## config.mk

```make
export PLATFORM = ihp-sg13g2
export DESIGN_NAME = shifter_var_flat
export DESIGN_NICKNAME = d
export VERILOG_FILES = /design/src/rtl/shifter_var_if.sv /design/src/rtl/shifter_var.sv /design/src/flat_wrapper.sv
export SDC_FILE = /design/constraint.sdc
export NUM_CORES = 1
export LEC_CHECK = 0
export ABC_AREA = 1
export BUFFER_PORTS_ARGS = -buffer_cell sg13g2_buf_4
export CAP_MARGIN = 40
export CORE_MARGIN = 20
export CORE_UTILIZATION = 55
export CTS_BUF_LIST = sg13g2_buf_8
export CTS_CLUSTER_DIAMETER = 60
export DETAILED_ROUTE_END_ITERATION = 8
export HOLD_SLACK_MARGIN = 0.15
export PLACE_DENSITY = 0.78
export SLEW_MARGIN = 10
export SYNTH_ARGS = -nofsm -noshare
export SYNTH_HDL_FRONTEND = slang
export SYNTH_SLANG_ARGS = --single-unit
```

## constraint.sdc

```tcl
create_clock -name clk -period 0.8 [get_ports clk]
set_input_delay 0.16 -clock clk [delete_from_list [all_inputs] [get_ports clk]]
set_output_delay 0.16 -clock clk [all_outputs]
set_load 0.02 [all_outputs]
```

## src/rtl/shifter_var_if.sv

```systemverilog
// Bus bundle for shifter_var: shift control, serial input, tap select and tap/fill status.
// The master side drives enable/ES/delay_sel and observes SS/primed/fill_cnt.
interface shifter_var_if #(
    parameter int WIDTH = 8,
    parameter int DEPTH = 4
);
    localparam int SEL_W = $clog2(DEPTH);
    localparam int CNT_W = $clog2(DEPTH + 1);

    logic             enable;
    logic [WIDTH-1:0] ES;
    logic [SEL_W-1:0] delay_sel;
    logic [WIDTH-1:0] SS;
    logic             primed;
    logic [CNT_W-1:0] fill_cnt;

    modport master (
        output enable,
        output ES,
        output delay_sel,
        input  SS,
        input  primed,
        input  fill_cnt
    );

    modport slave (
        input  enable,
        input  ES,
        input  delay_sel,
        output SS,
        output primed,
        output fill_cnt
    );
endinterface

```

## src/rtl/shifter_var.sv

```systemverilog
// Variable-tap shift register: DEPTH stages of WIDTH bits, output taken from a runtime-selected stage.
// Optional macro SHIFTER_FLUSH_EN adds a flush input that clears the pipeline like reset.
module shifter_var #(
    parameter int WIDTH = 8,
    parameter int DEPTH = 4
) (
    input  logic clk,
    input  logic reset,
`ifdef SHIFTER_FLUSH_EN
    input  logic flush,
`endif
    shifter_var_if.slave bus
);
    localparam int SEL_W = $clog2(DEPTH);
    localparam int CNT_W = $clog2(DEPTH + 1);
    localparam logic [SEL_W-1:0] LAST_SEL = SEL_W'(DEPTH - 1);
    localparam logic [CNT_W-1:0] FULL_CNT = CNT_W'(DEPTH);

    logic [WIDTH-1:0] stage_reg  [DEPTH];
    logic [WIDTH-1:0] stage_next [DEPTH];
    logic [CNT_W-1:0] fill_cnt_reg;
    logic [CNT_W-1:0] fill_cnt_next;
    logic             clear_req;
    logic [SEL_W-1:0] eff_sel;

    // Reset and flush clear identically, so their relative priority is moot.
`ifdef SHIFTER_FLUSH_EN
    assign clear_req = reset | flush;
`else
    assign clear_req = reset;
`endif

    genvar gi;
    generate
        for (gi = 0; gi < DEPTH; gi++) begin : g_stage
            if (gi == 0) begin : g_head
                assign stage_next[gi] = bus.enable ? bus.ES : stage_reg[gi];
            end else begin : g_body
                assign stage_next[gi] = bus.enable ? stage_reg[gi-1] : stage_reg[gi];
            end
        end
    endgenerate

    always_comb begin
        fill_cnt_next = fill_cnt_reg;
        if (bus.enable && (fill_cnt_reg != FULL_CNT)) begin
            fill_cnt_next = fill_cnt_reg + CNT_W'(1);
        end
    end

    always_ff @(posedge clk) begin
        if (clear_req) begin
            for (int i = 0; i < DEPTH; i++) begin
                stage_reg[i] <= '0;
            end
            fill_cnt_reg <= '0;
        end else begin
            for (int i = 0; i < DEPTH; i++) begin
                stage_reg[i] <= stage_next[i];
            end
            fill_cnt_reg <= fill_cnt_next;
        end
    end

    // Selects beyond the last stage clamp to it; primed follows the select with no cycle of lag.
    assign eff_sel      = (bus.delay_sel > LAST_SEL) ? LAST_SEL : bus.delay_sel;
    assign bus.SS       = stage_reg[eff_sel];
    assign bus.fill_cnt = fill_cnt_reg;
    assign bus.primed   = (fill_cnt_reg > CNT_W'(eff_sel));
endmodule
```

## src/flat_wrapper.sv

```systemverilog
// flat-port wrapper written by rule: the top's interface ports become plain ports
module shifter_var_flat 
#(
    parameter int WIDTH = 8,
    parameter int DEPTH = 4
)
  (clk, reset, bus_enable, bus_ES, bus_delay_sel, bus_SS, bus_primed, bus_fill_cnt);
  shifter_var_if #(.WIDTH(WIDTH), .DEPTH(DEPTH)) bus_i ();
  input  logic clk;
  input  logic reset;
  input wire logic [$bits(bus_i.enable)-1:0] bus_enable;
  input wire logic [$bits(bus_i.ES)-1:0] bus_ES;
  input wire logic [$bits(bus_i.delay_sel)-1:0] bus_delay_sel;
  output wire logic [$bits(bus_i.SS)-1:0] bus_SS;
  output wire logic [$bits(bus_i.primed)-1:0] bus_primed;
  output wire logic [$bits(bus_i.fill_cnt)-1:0] bus_fill_cnt;
  assign bus_i.enable = bus_enable;
  assign bus_i.ES = bus_ES;
  assign bus_i.delay_sel = bus_delay_sel;
  assign bus_SS = bus_i.SS;
  assign bus_primed = bus_i.primed;
  assign bus_fill_cnt = bus_i.fill_cnt;
  shifter_var #(.WIDTH(WIDTH), .DEPTH(DEPTH)) u_core (.clk(clk), .reset(reset), .bus(bus_i));
endmodule
```

==> flow_summary_export.csv, run 1 <==
group,metric,value,unit
logic_synthesis,netlist_area,3330,um^2
logic_synthesis,netlist.area_leader.share,0.515,
die,io_pins,25,
route,wl_metal2,4.02,mm
clock_network,clk-insertion-delay-late,170,ps
logic_synthesis,netlist_instances,237,
worst_hold_path,hold_path_depth,3,
final_layout,num_antenna_cells,0,
clock_network,cts_tree,"built",
critical_path,crit_path_end_kind,"output pin",
logic_synthesis,yosysSeqAreaShare,0.515,
sta,worst_pin_slew,170,ps
logic_synthesis,ys_top_cells_by_area,"dfrbpq_1, nand2_1, o21ai_1",
run,drv_cap,0,
die,taps,0,
critical_path,required,640,ps
place,globalplace.congestion,0.492,
power_and_ir_drop,vdd_ir_drop_max,11100,uV
outcome,violations,"negative setup slack",
die,row_count,19,
place,dpl.hpwl,4.21,mm
place,placed_area,4030,um^2
sta,fin_skew,7.65,ps
logic_synthesis,yosysWarnings,1,
final_layout,design_area,4890,um^2
global_route,grt-ovfl-total,0,
clock_network,cts_buffers,9,
logic_synthesis,avgSynthCellArea,14.0,um^2
route,antenna_left,0,
route,drtIter0Drc,87,
final_layout,area_growth,46.8,%
logic_synthesis,synthFlopType,"dfrbpq_1",
clock_network,cts_root_buf,"buf_8",
logic_synthesis,yosys.cell_count.top_type,"nand2_1",
clock_network,cts.sinks,35,
sta,rsz0062_at_grt,"true",
route,metal4_length,340,um
route,post-route-drc-count,0,
outcome,outcome,"finished, violations left",
logic_synthesis,ys_top_cells_by_count,"nand2_1, inv_1, dfrbpq_1",
clock_network,clockBufferDepth,2,
worst_hold_path,min_path_type,"input pin to flip-flop",
route,vias_per_cell,5.16,
place,port_buffers,24,
sta,setup_viol,9,
sta,drv_fanout,0,
critical_path,reg2regPathDepth,7,
sta,clock.fmax,1180,MHz
logic_synthesis,ys_types,16,
global_route,track_usage,0.0684,
die,fp.dieW,118,um
sta,slew_headroom,0.932,
sta,finalMaxSlewViolations,0,
clock_network,cts_max_level,3,
route,dr_wl_metal3,2.79,mm
final_layout,fill_cells,175,
critical_path,arrival,680,ps
global_route,antenna_found_initial,0,
global_route,grt_max_degree,9,
global_route,grt_pass1_vias,1701,
sta,timing.hold.ws,166,ps
route,vias,1812,
die,dieArea,13900,um^2
route,firstDrtPassIters,4,
route,wl_per_cell,20.4,um
sta,period_share,1.06,
final_layout,drive_above_1_share,0.407,
final_layout,seqCellArea,1760,um^2
sta,min_period,844,ps
power_and_ir_drop,p_per_area,876,nW/um^2
sta,hold_violations,0,
critical_path,path_class,"flip-flop to output pin",
logic_synthesis,synth_top_area_cell,"dfrbpq_1",
global_route,grt_pass1_wl,10.3,mm
power_and_ir_drop,p_leak,88.4,nW
final_layout,largest_reg_flops,32,
die,die_y,118,um
clock_network,clk_pin_slew,30,ps
route,wirelength,7.15,mm
critical_path,path_max_fanout,2,
die,start_util,0.600,
critical_path,start_kind,"flip-flop",
final_layout,fin_nets,361,
final_layout,multi_input_area,1320,um^2
logic_synthesis,ys_seq_elements,35,
sta,setup_ws,-44.1,ps
die,core-area,5550,um^2
## cell type report
type,count,share of cell area
multi-input cells,138,0.270
flip-flops and latches,35,0.360
repair buffers,77,0.198
clock inverters,5,0.00557
clock buffers,9,0.0434
tie cells,35,0.0520
inverters,52,0.0709
## cell families after synthesis
logic type | Yosys count | synth area share
other | 1 | 0.00218
AND/OR/NAND/NOR | 101 | 0.233
flip-flops | 35 | 0.515
AO/OA/AOI/OAI | 37 | 0.101
buffers and inverters | 63 | 0.148
## per-stage QoR
step           setup TNS, ps   util  total power [mW]  cells  setup slack, ps
2_1_floorplan              0      -              2.66    271             78.4
3_3_place_gp            -195  0.726              2.80    308            -48.8
3_5_place_dp            -278  0.726              2.80    308            -60.6
4_1_cts                 -282  0.840              4.20    345            -37.8
5_1_grt                 -615  0.880              4.39    351            -84.2
6_report                -258  0.880              4.28    351            -44.1
## path summary, 6_finish.rpt
path | from | endpoint | slack (ps)
min | bus_ES[1] | u_core.stage_reg[0][1]$_SDFFE_PP0P_ | 170
max | u_core.stage_reg[2][3]$_SDFFE_PP0P_ | bus_SS[3] | -40
min reg2reg | u_core.stage_reg[1][3]$_SDFFE_PP0P_ | u_core.stage_reg[1][3]$_SDFFE_PP0P_ | 300
max reg2reg | u_core.stage_reg[0][7]$_SDFFE_PP0P_ | u_core.stage_reg[1][7]$_SDFFE_PP0P_ | 50
## where the power goes
part	internal (mW)	switching [mW]	total, mW
Sequential	2.45	0.0266	2.48
Combinational	0.214	0.221	0.436
Clock	0.844	0.523	1.37
Total	3.51	0.771	4.28
## timing repair
item	4_1_cts	5_1_grt
setup buffers	22	7
cloned	0	0
hold endpoints to repair	1	0
hold buffers	1	0
endpoints found under the setup margin	9	11
pin swaps	13	17
gates resized for setup	53	51
## routing by layer
metal,share of wire,vias to the layer above,global-route usage
Metal4,0.048,0,0
Metal5,0,-,0
Metal2,0.56,809,0.183
Metal1,-,935,-
Metal3,0.39,68,0.101
## cells in the final DEF (no fill, tap or decap), types with 6 or more instances in the layout
cell type	Yosys	final
o21ai_1	34	34
buf_1	0	35
nand2_1	54	46
nand2_2	1	9
buf_4	1	22
buf_8	7	23
nor3_2	0	14
tiehi	1	35
inv_2	2	17
dfrbpq_1	35	10
inv_1	50	34
inv_4	0	6
nor2_2	1	21
dfrbpq_2	0	25
## worst max-delay path: stages, from the launching register on
cell	delay, ps
dfrbpq_2	190
inv_2	40
nor2_2	70
nor3_2	50
nor2_2	70
buf_4	110
Note: power is estimated with default switching activity, not from simulation.
==> run 2: changes to the inputs <==
--- a/config.mk
+++ b/config.mk
@@ -8,13 +8,15 @@
 export ABC_AREA = 1
 export BUFFER_PORTS_ARGS = -buffer_cell sg13g2_buf_4
 export CAP_MARGIN = 40
+export CELL_PAD_IN_SITES_DETAIL_PLACEMENT = 1
+export CELL_PAD_IN_SITES_GLOBAL_PLACEMENT = 2
 export CORE_MARGIN = 20
-export CORE_UTILIZATION = 55
+export CORE_UTILIZATION = 37
 export CTS_BUF_LIST = sg13g2_buf_8
 export CTS_CLUSTER_DIAMETER = 60
 export DETAILED_ROUTE_END_ITERATION = 8
 export HOLD_SLACK_MARGIN = 0.15
-export PLACE_DENSITY = 0.78
+export PLACE_DENSITY_LB_ADDON = 0.1
 export SLEW_MARGIN = 10
 export SYNTH_ARGS = -nofsm -noshare
 export SYNTH_HDL_FRONTEND = slang
==> flow_summary_export.csv, run 2 (synthesis results as in run 1) <==
group,metric,value,unit
outcome,outcome,"finished, violations left",
outcome,violations,"negative setup slack",
die,taps,0,
route,firstDrtPassIters,4,
global_route,track_usage,0.0525,
final_layout,final_cell_mix,"nand2_1, inv_1, tiehi, o21ai_1, buf_1",
global_route,grt_util_metal4,0,
die,dieArea,18200,um^2
critical_path,arrival,670,ps
worst_hold_path,hp-start,"bus_ES[6]",
worst_hold_path,holdPathEnd,"u_core.stage_reg[0][6]$_SDFFE_PP0P_",
power_and_ir_drop,p_leak,231,nW
sta,clock.fmax,1200,MHz
final_layout,final_util,0.572,
clock_network,clockBufferDepth,2,
clock_network,cts_max_level,3,
global_route,use_metal2,0.140,
clock_network,clk-insertion-delay-late,170,ps
final_layout,drive_above_1_share,0.399,
critical_path,rrSetupSlack,80,ps
worst_hold_path,hold_path_depth,3,
die,fp.dieW,135,um
final_layout,final_common_cell,"nand2_1",
final_layout,fill_cells,594,
sta,hold_violations,0,
clock_network,cts_tree,"built",
power_and_ir_drop,vdd_ir_drop_max,8500,uV
sta,fin_skew,1.48,ps
critical_path,path_max_fanout,2,
route,post-route-drc-count,0,
worst_hold_path,min_path_type,"input pin to flip-flop",
power_and_ir_drop,p_per_area,869,nW/um^2
route,wl_per_cell,18.9,um
sta,setup_ws,-32.5,ps
route,wirelength,6.54,mm
sta,drv_fanout,0,
place,port_buffers,24,
route,drtIter0Drc,59,
die,die_y,135,um
clock_network,clk_pin_slew,30,ps
global_route,grt_max_degree,9,
route,vias,1595,
global_route,top_usage_layer,"Metal2",
place,globalplace.congestion,0.490,
clock_network,cts_root_buf,"buf_8",
sta,slew_headroom,0.944,
critical_path,reg2regPathDepth,5,
global_route,grt-ovfl-total,0,
critical_path,start_kind,"flip-flop",
place,dpl.hpwl,4.61,mm
final_layout,largest_reg_flops,32,
critical_path,crit_path_end_kind,"output pin",
route,vias_per_cell,4.61,
die,start_util,0.388,
sta,rsz0062_at_grt,"true",
critical_path,required,640,ps
final_layout,num_antenna_cells,0,
sta,period_share,1.04,
clock_network,cts_buffers,9,
sta,setup_viol,9,
critical_path,rr_endpoint,"u_core.bus.fill_cnt[2]$_SDFFE_PP0P_",
global_route,metal3_usage,0.0780,
critical_path,path_class,"flip-flop to output pin",
die,io_pins,25,
global_route,grt_pass1_wl,10.4,mm
sta,min_period,832,ps
die,core-area,8580,um^2
die,row_count,24,
final_layout,fin_nets,356,
sta,finalMaxSlewViolations,0,
run,drv_cap,0,
sta,worst_pin_slew,141,ps
final_layout,area_growth,47.5,%
critical_path,reg2reg_from,"u_core.bus.fill_cnt[1]$_SDFFE_PP0P_",
route,antenna_left,0,
global_route,grt_pass1_vias,1707,
sta,setup_tns,-190,ps
clock_network,cts.sinks,35,
global_route,antenna_found_initial,0,
## run 2: changes by cell type in the layout (fill, tap and decap cells not counted), moves of 3 or more
cell / delta
buf_1: -4
buf_4: -4
inv_2: -3
nand2_1: +3
nand2_2: -3
## run 2: layout make-up
type	instances	area (um^2)	share of cell area
clock inverter	5	27.2	0.00555
tie	35	254	0.0518
inverter	52	347	0.0706
clock buffer	9	212	0.0433
timing repair buffer	72	985	0.201
sequential	35	1760	0.358
multi-input combinational	138	1320	0.270
## run 2: worst max-delay path by stage
stage                                              from         to  cells after the start
global route        u_core.stage_reg[0][0]$_SDFFE_PP0P_  bus_SS[0]                      5
finish              u_core.stage_reg[0][4]$_SDFFE_PP0P_  bus_SS[4]                      5
CTS                 u_core.stage_reg[0][1]$_SDFFE_PP0P_  bus_SS[1]                      5
global placement                       bus_delay_sel[0]  bus_SS[6]                      7
detailed placement                     bus_delay_sel[0]  bus_SS[4]                      6
floorplan                              bus_delay_sel[0]  bus_SS[6]                      5
## run 2: through the flow
stage               hold slack (ps)  area (um^2)  cells  worst slack (ps)  power [mW]
floorplan                       219         3570    271              78.4        2.66
global placement                278         4000    303             -51.0        2.80
detailed placement              281         4000    303             -67.8        2.81
CTS                             153         4630    331             -54.3        4.25
global route                    152         4910    346             -87.7        4.43
finish                          159         4910    346             -32.5        4.26
## run 2: timing repair
item / CTS / global route
hold buffers: 1 / 1
pin swaps: 11 / 22
gates resized for setup: 66 / 39
setup buffers: 13 / 14
setup endpoints to repair: 9 / 9
endpoints found under the hold margin: 1 / 1
## run 2: metal layers
metal / share of wire / routed length (um)
Metal2: 0.59 / 3860
Metal3: 0.40 / 2630
Metal4: 0.0086 / 56
Metal5: 0 / 0
## run 2: power breakdown
group | switching (mW) | internal (mW)
logic | 0.212 | 0.226
clock network | 0.508 | 0.843
registers | 0.0244 | 2.45
total | 0.745 | 3.52
## run 2: worst max-delay path, cell delays in order (launching register included)
cell      delay [ps]
dfrbpq_2         200
inv_4             30
nor2_2            50
nor3_2            50
nor2_1            70
buf_4            110
==> run 3: changes to the inputs <==
--- a/config.mk
+++ b/config.mk
@@ -10,13 +10,14 @@
 export CAP_MARGIN = 40
 export CELL_PAD_IN_SITES_DETAIL_PLACEMENT = 1
 export CELL_PAD_IN_SITES_GLOBAL_PLACEMENT = 2
-export CORE_MARGIN = 20
+export CORE_MARGIN = 30
 export CORE_UTILIZATION = 37
 export CTS_BUF_LIST = sg13g2_buf_8
 export CTS_CLUSTER_DIAMETER = 60
 export DETAILED_ROUTE_END_ITERATION = 8
 export HOLD_SLACK_MARGIN = 0.15
 export PLACE_DENSITY_LB_ADDON = 0.1
+export RECOVER_POWER = 25
 export SLEW_MARGIN = 10
 export SYNTH_ARGS = -nofsm -noshare
 export SYNTH_HDL_FRONTEND = slang
==> flow_summary_export.csv, run 3 (synthesis results as in run 1) <==
group,metric,value,unit
final_layout,largest_reg_flops,32,
sta,worst_pin_slew,211,ps
final_layout,seqCellArea,1750,um^2
sta,slew_headroom,0.916,
die,row_count,25,
clock_network,clk_pin_slew,30,ps
final_layout,fin_nets,352,
critical_path,crit_path_max_incr_delay,190,ps
run,drv_cap,0,
global_route,grt_pass1_wl,10.4,mm
final_layout,drive_above_1_share,0.404,
route,antenna_left,0,
route,vias_per_cell,4.60,
global_route,grt-ovfl-total,0,
place,globalplace.congestion,0.486,
die,fp.dieW,155,um
die,start_util,0.372,
route,wl_per_cell,19.2,um
sta,setup_viol,8,
sta,hold_violations,0,
critical_path,path_class,"flip-flop to output pin",
critical_path,rrSetupSlack,90,ps
critical_path,crit_path_end_kind,"output pin",
die,taps,0,
critical_path,cpLargestDelayFamily,"simple AND/OR/NAND/NOR gates",
clock_network,cts_tree,"built",
outcome,outcome,"finished, violations left",
route,drtIter0Drc,62,
route,vias,1572,
critical_path,arrival,670,ps
worst_hold_path,min_path_type,"input pin to flip-flop",
clock_network,cts_buffers,9,
critical_path,crit_chain,"nand2_2 -> inv_2 -> nor3_2 -> nor2_2 -> buf_8",
sta,clock.fmax,1200,MHz
final_layout,area_growth,44.8,%
clock_network,clockBufferDepth,2,
die,io_pins,25,
place,dpl.hpwl,4.77,mm
clock_network,cts_root_buf,"buf_8",
critical_path,path_max_fanout,3,
route,dr_wl_metal3,2.85,mm
final_layout,num_antenna_cells,0,
power_and_ir_drop,p_leak,256,nW
clock_network,cts.sinks,35,
route,wirelength,6.57,mm
sta,drv_fanout,0,
critical_path,critPathBufInv,2,
global_route,antenna_found_initial,0,
final_layout,fill_cells,640,
place,port_buffers,24,
power_and_ir_drop,p_per_area,884,nW/um^2
sta,setup_ws,-30.7,ps
route,wl_metal2,3.68,mm
die,die_y,155,um
critical_path,start_kind,"flip-flop",
critical_path,required,640,ps
die,core-area,8940,um^2
outcome,violations,"negative setup slack",
sta,fin_skew,1.67,ps
clock_network,cts_max_level,3,
sta,min_period,831,ps
final_layout,multi_input_area,1340,um^2
global_route,track_usage,0.0396,
power_and_ir_drop,power,4.26,mW
critical_path,slowest_stage,"dfrbpq_2",
place,placed_area,3950,um^2
die,dieArea,24000,um^2
final_layout,design_area,4820,um^2
route,metal4_length,35,um
power_and_ir_drop,vdd_ir_drop_max,10700,uV
sta,rsz0062_at_grt,"true",
final_layout,final_cell_mix,"nand2_1, inv_1, tiehi, o21ai_1, buf_1",
global_route,grt_pass1_vias,1716,
clock_network,clk-insertion-delay-late,170,ps
global_route,grt_max_degree,9,
sta,period_share,1.04,
route,post-route-drc-count,0,
route,firstDrtPassIters,4,
sta,finalMaxSlewViolations,0,
final_layout,final_common_cell,"nand2_1",
==> run 3: timing repair <==
action / in CTS / in global routing
setup buffers: 17 / 5
gates resized for setup: 59 / 53
endpoints found under the hold margin: 1 / 0
hold buffers: 1 / 0
pin swaps: 13 / 14
setup endpoints to repair: 9 / 10
==> run 3: worst reg2reg max path: cells and delay by family (launching register included) <==
family	cells	stage delay [ps]
DFF	1	180
buffers and inverters	1	110
and+or+nand+nor	4	310
==> run 3: final timing paths <==
| check | start | endpoint | cells past startpoint |
|---|---|---|---|
| setup / recovery | u_core.stage_reg[1][4]$_SDFFE_PP0P_ | bus_SS[4] | 5 |
| setup reg to reg | u_core.bus.fill_cnt[0]$_SDFFE_PP0P_ | u_core.bus.fill_cnt[2]$_SDFFE_PP0P_ | 5 |
| hold / removal | bus_ES[4] | u_core.stage_reg[0][4]$_SDFFE_PP0P_ | 3 |
| hold reg to reg | u_core.stage_reg[3][4]$_SDFFCE_PN0P_ | u_core.stage_reg[3][4]$_SDFFCE_PN0P_ | 2 |
==> run 3: metrics by stage <==
step / util / setup TNS (ps) / hold slack (ps) / instances / setup WS (ps)
3_3_place_gp: 0.442 / -1260 / 279 / 305 / -67.8
5_1_grt: 0.539 / -792 / 156 / 342 / -81.1
6_report: 0.539 / -155 / 160 / 342 / -30.7
3_5_place_dp: 0.442 / -1030 / 283 / 305 / -76.4
4_1_cts: 0.514 / -442 / 151 / 337 / -63.2
2_1_floorplan: - / 0 / 219 / 271 / 78.4
==> run 3: power by group <==
| part | internal, mW | switching [mW] | total (mW) |
|---|---|---|---|
| Clock | 0.843 | 0.513 | 1.36 |
| Sequential | 2.45 | 0.0236 | 2.47 |
| Combinational | 0.216 | 0.215 | 0.431 |
==> run 3: per-layer routing <==
| layer | up-vias | part of all wire | track usage |
|---|---|---|---|
| Metal1 | 916 | - | - |
| Metal2 | 648 | 0.56 | 0.101 |
| Metal3 | 8 | 0.43 | 0.0618 |
| Metal4 | 0 | 0.0053 | 0 |
| Metal5 | - | 0 | 0 |
==> run 3: area by class of cell <==
type,instances,share of cell area
multi-input cells,138,0.279
inverters,52,0.0704
clock buffers,9,0.0441
clock inverters,5,0.00565
tie cells,35,0.0527
flip-flops and latches,35,0.364
repair buffers,68,0.184
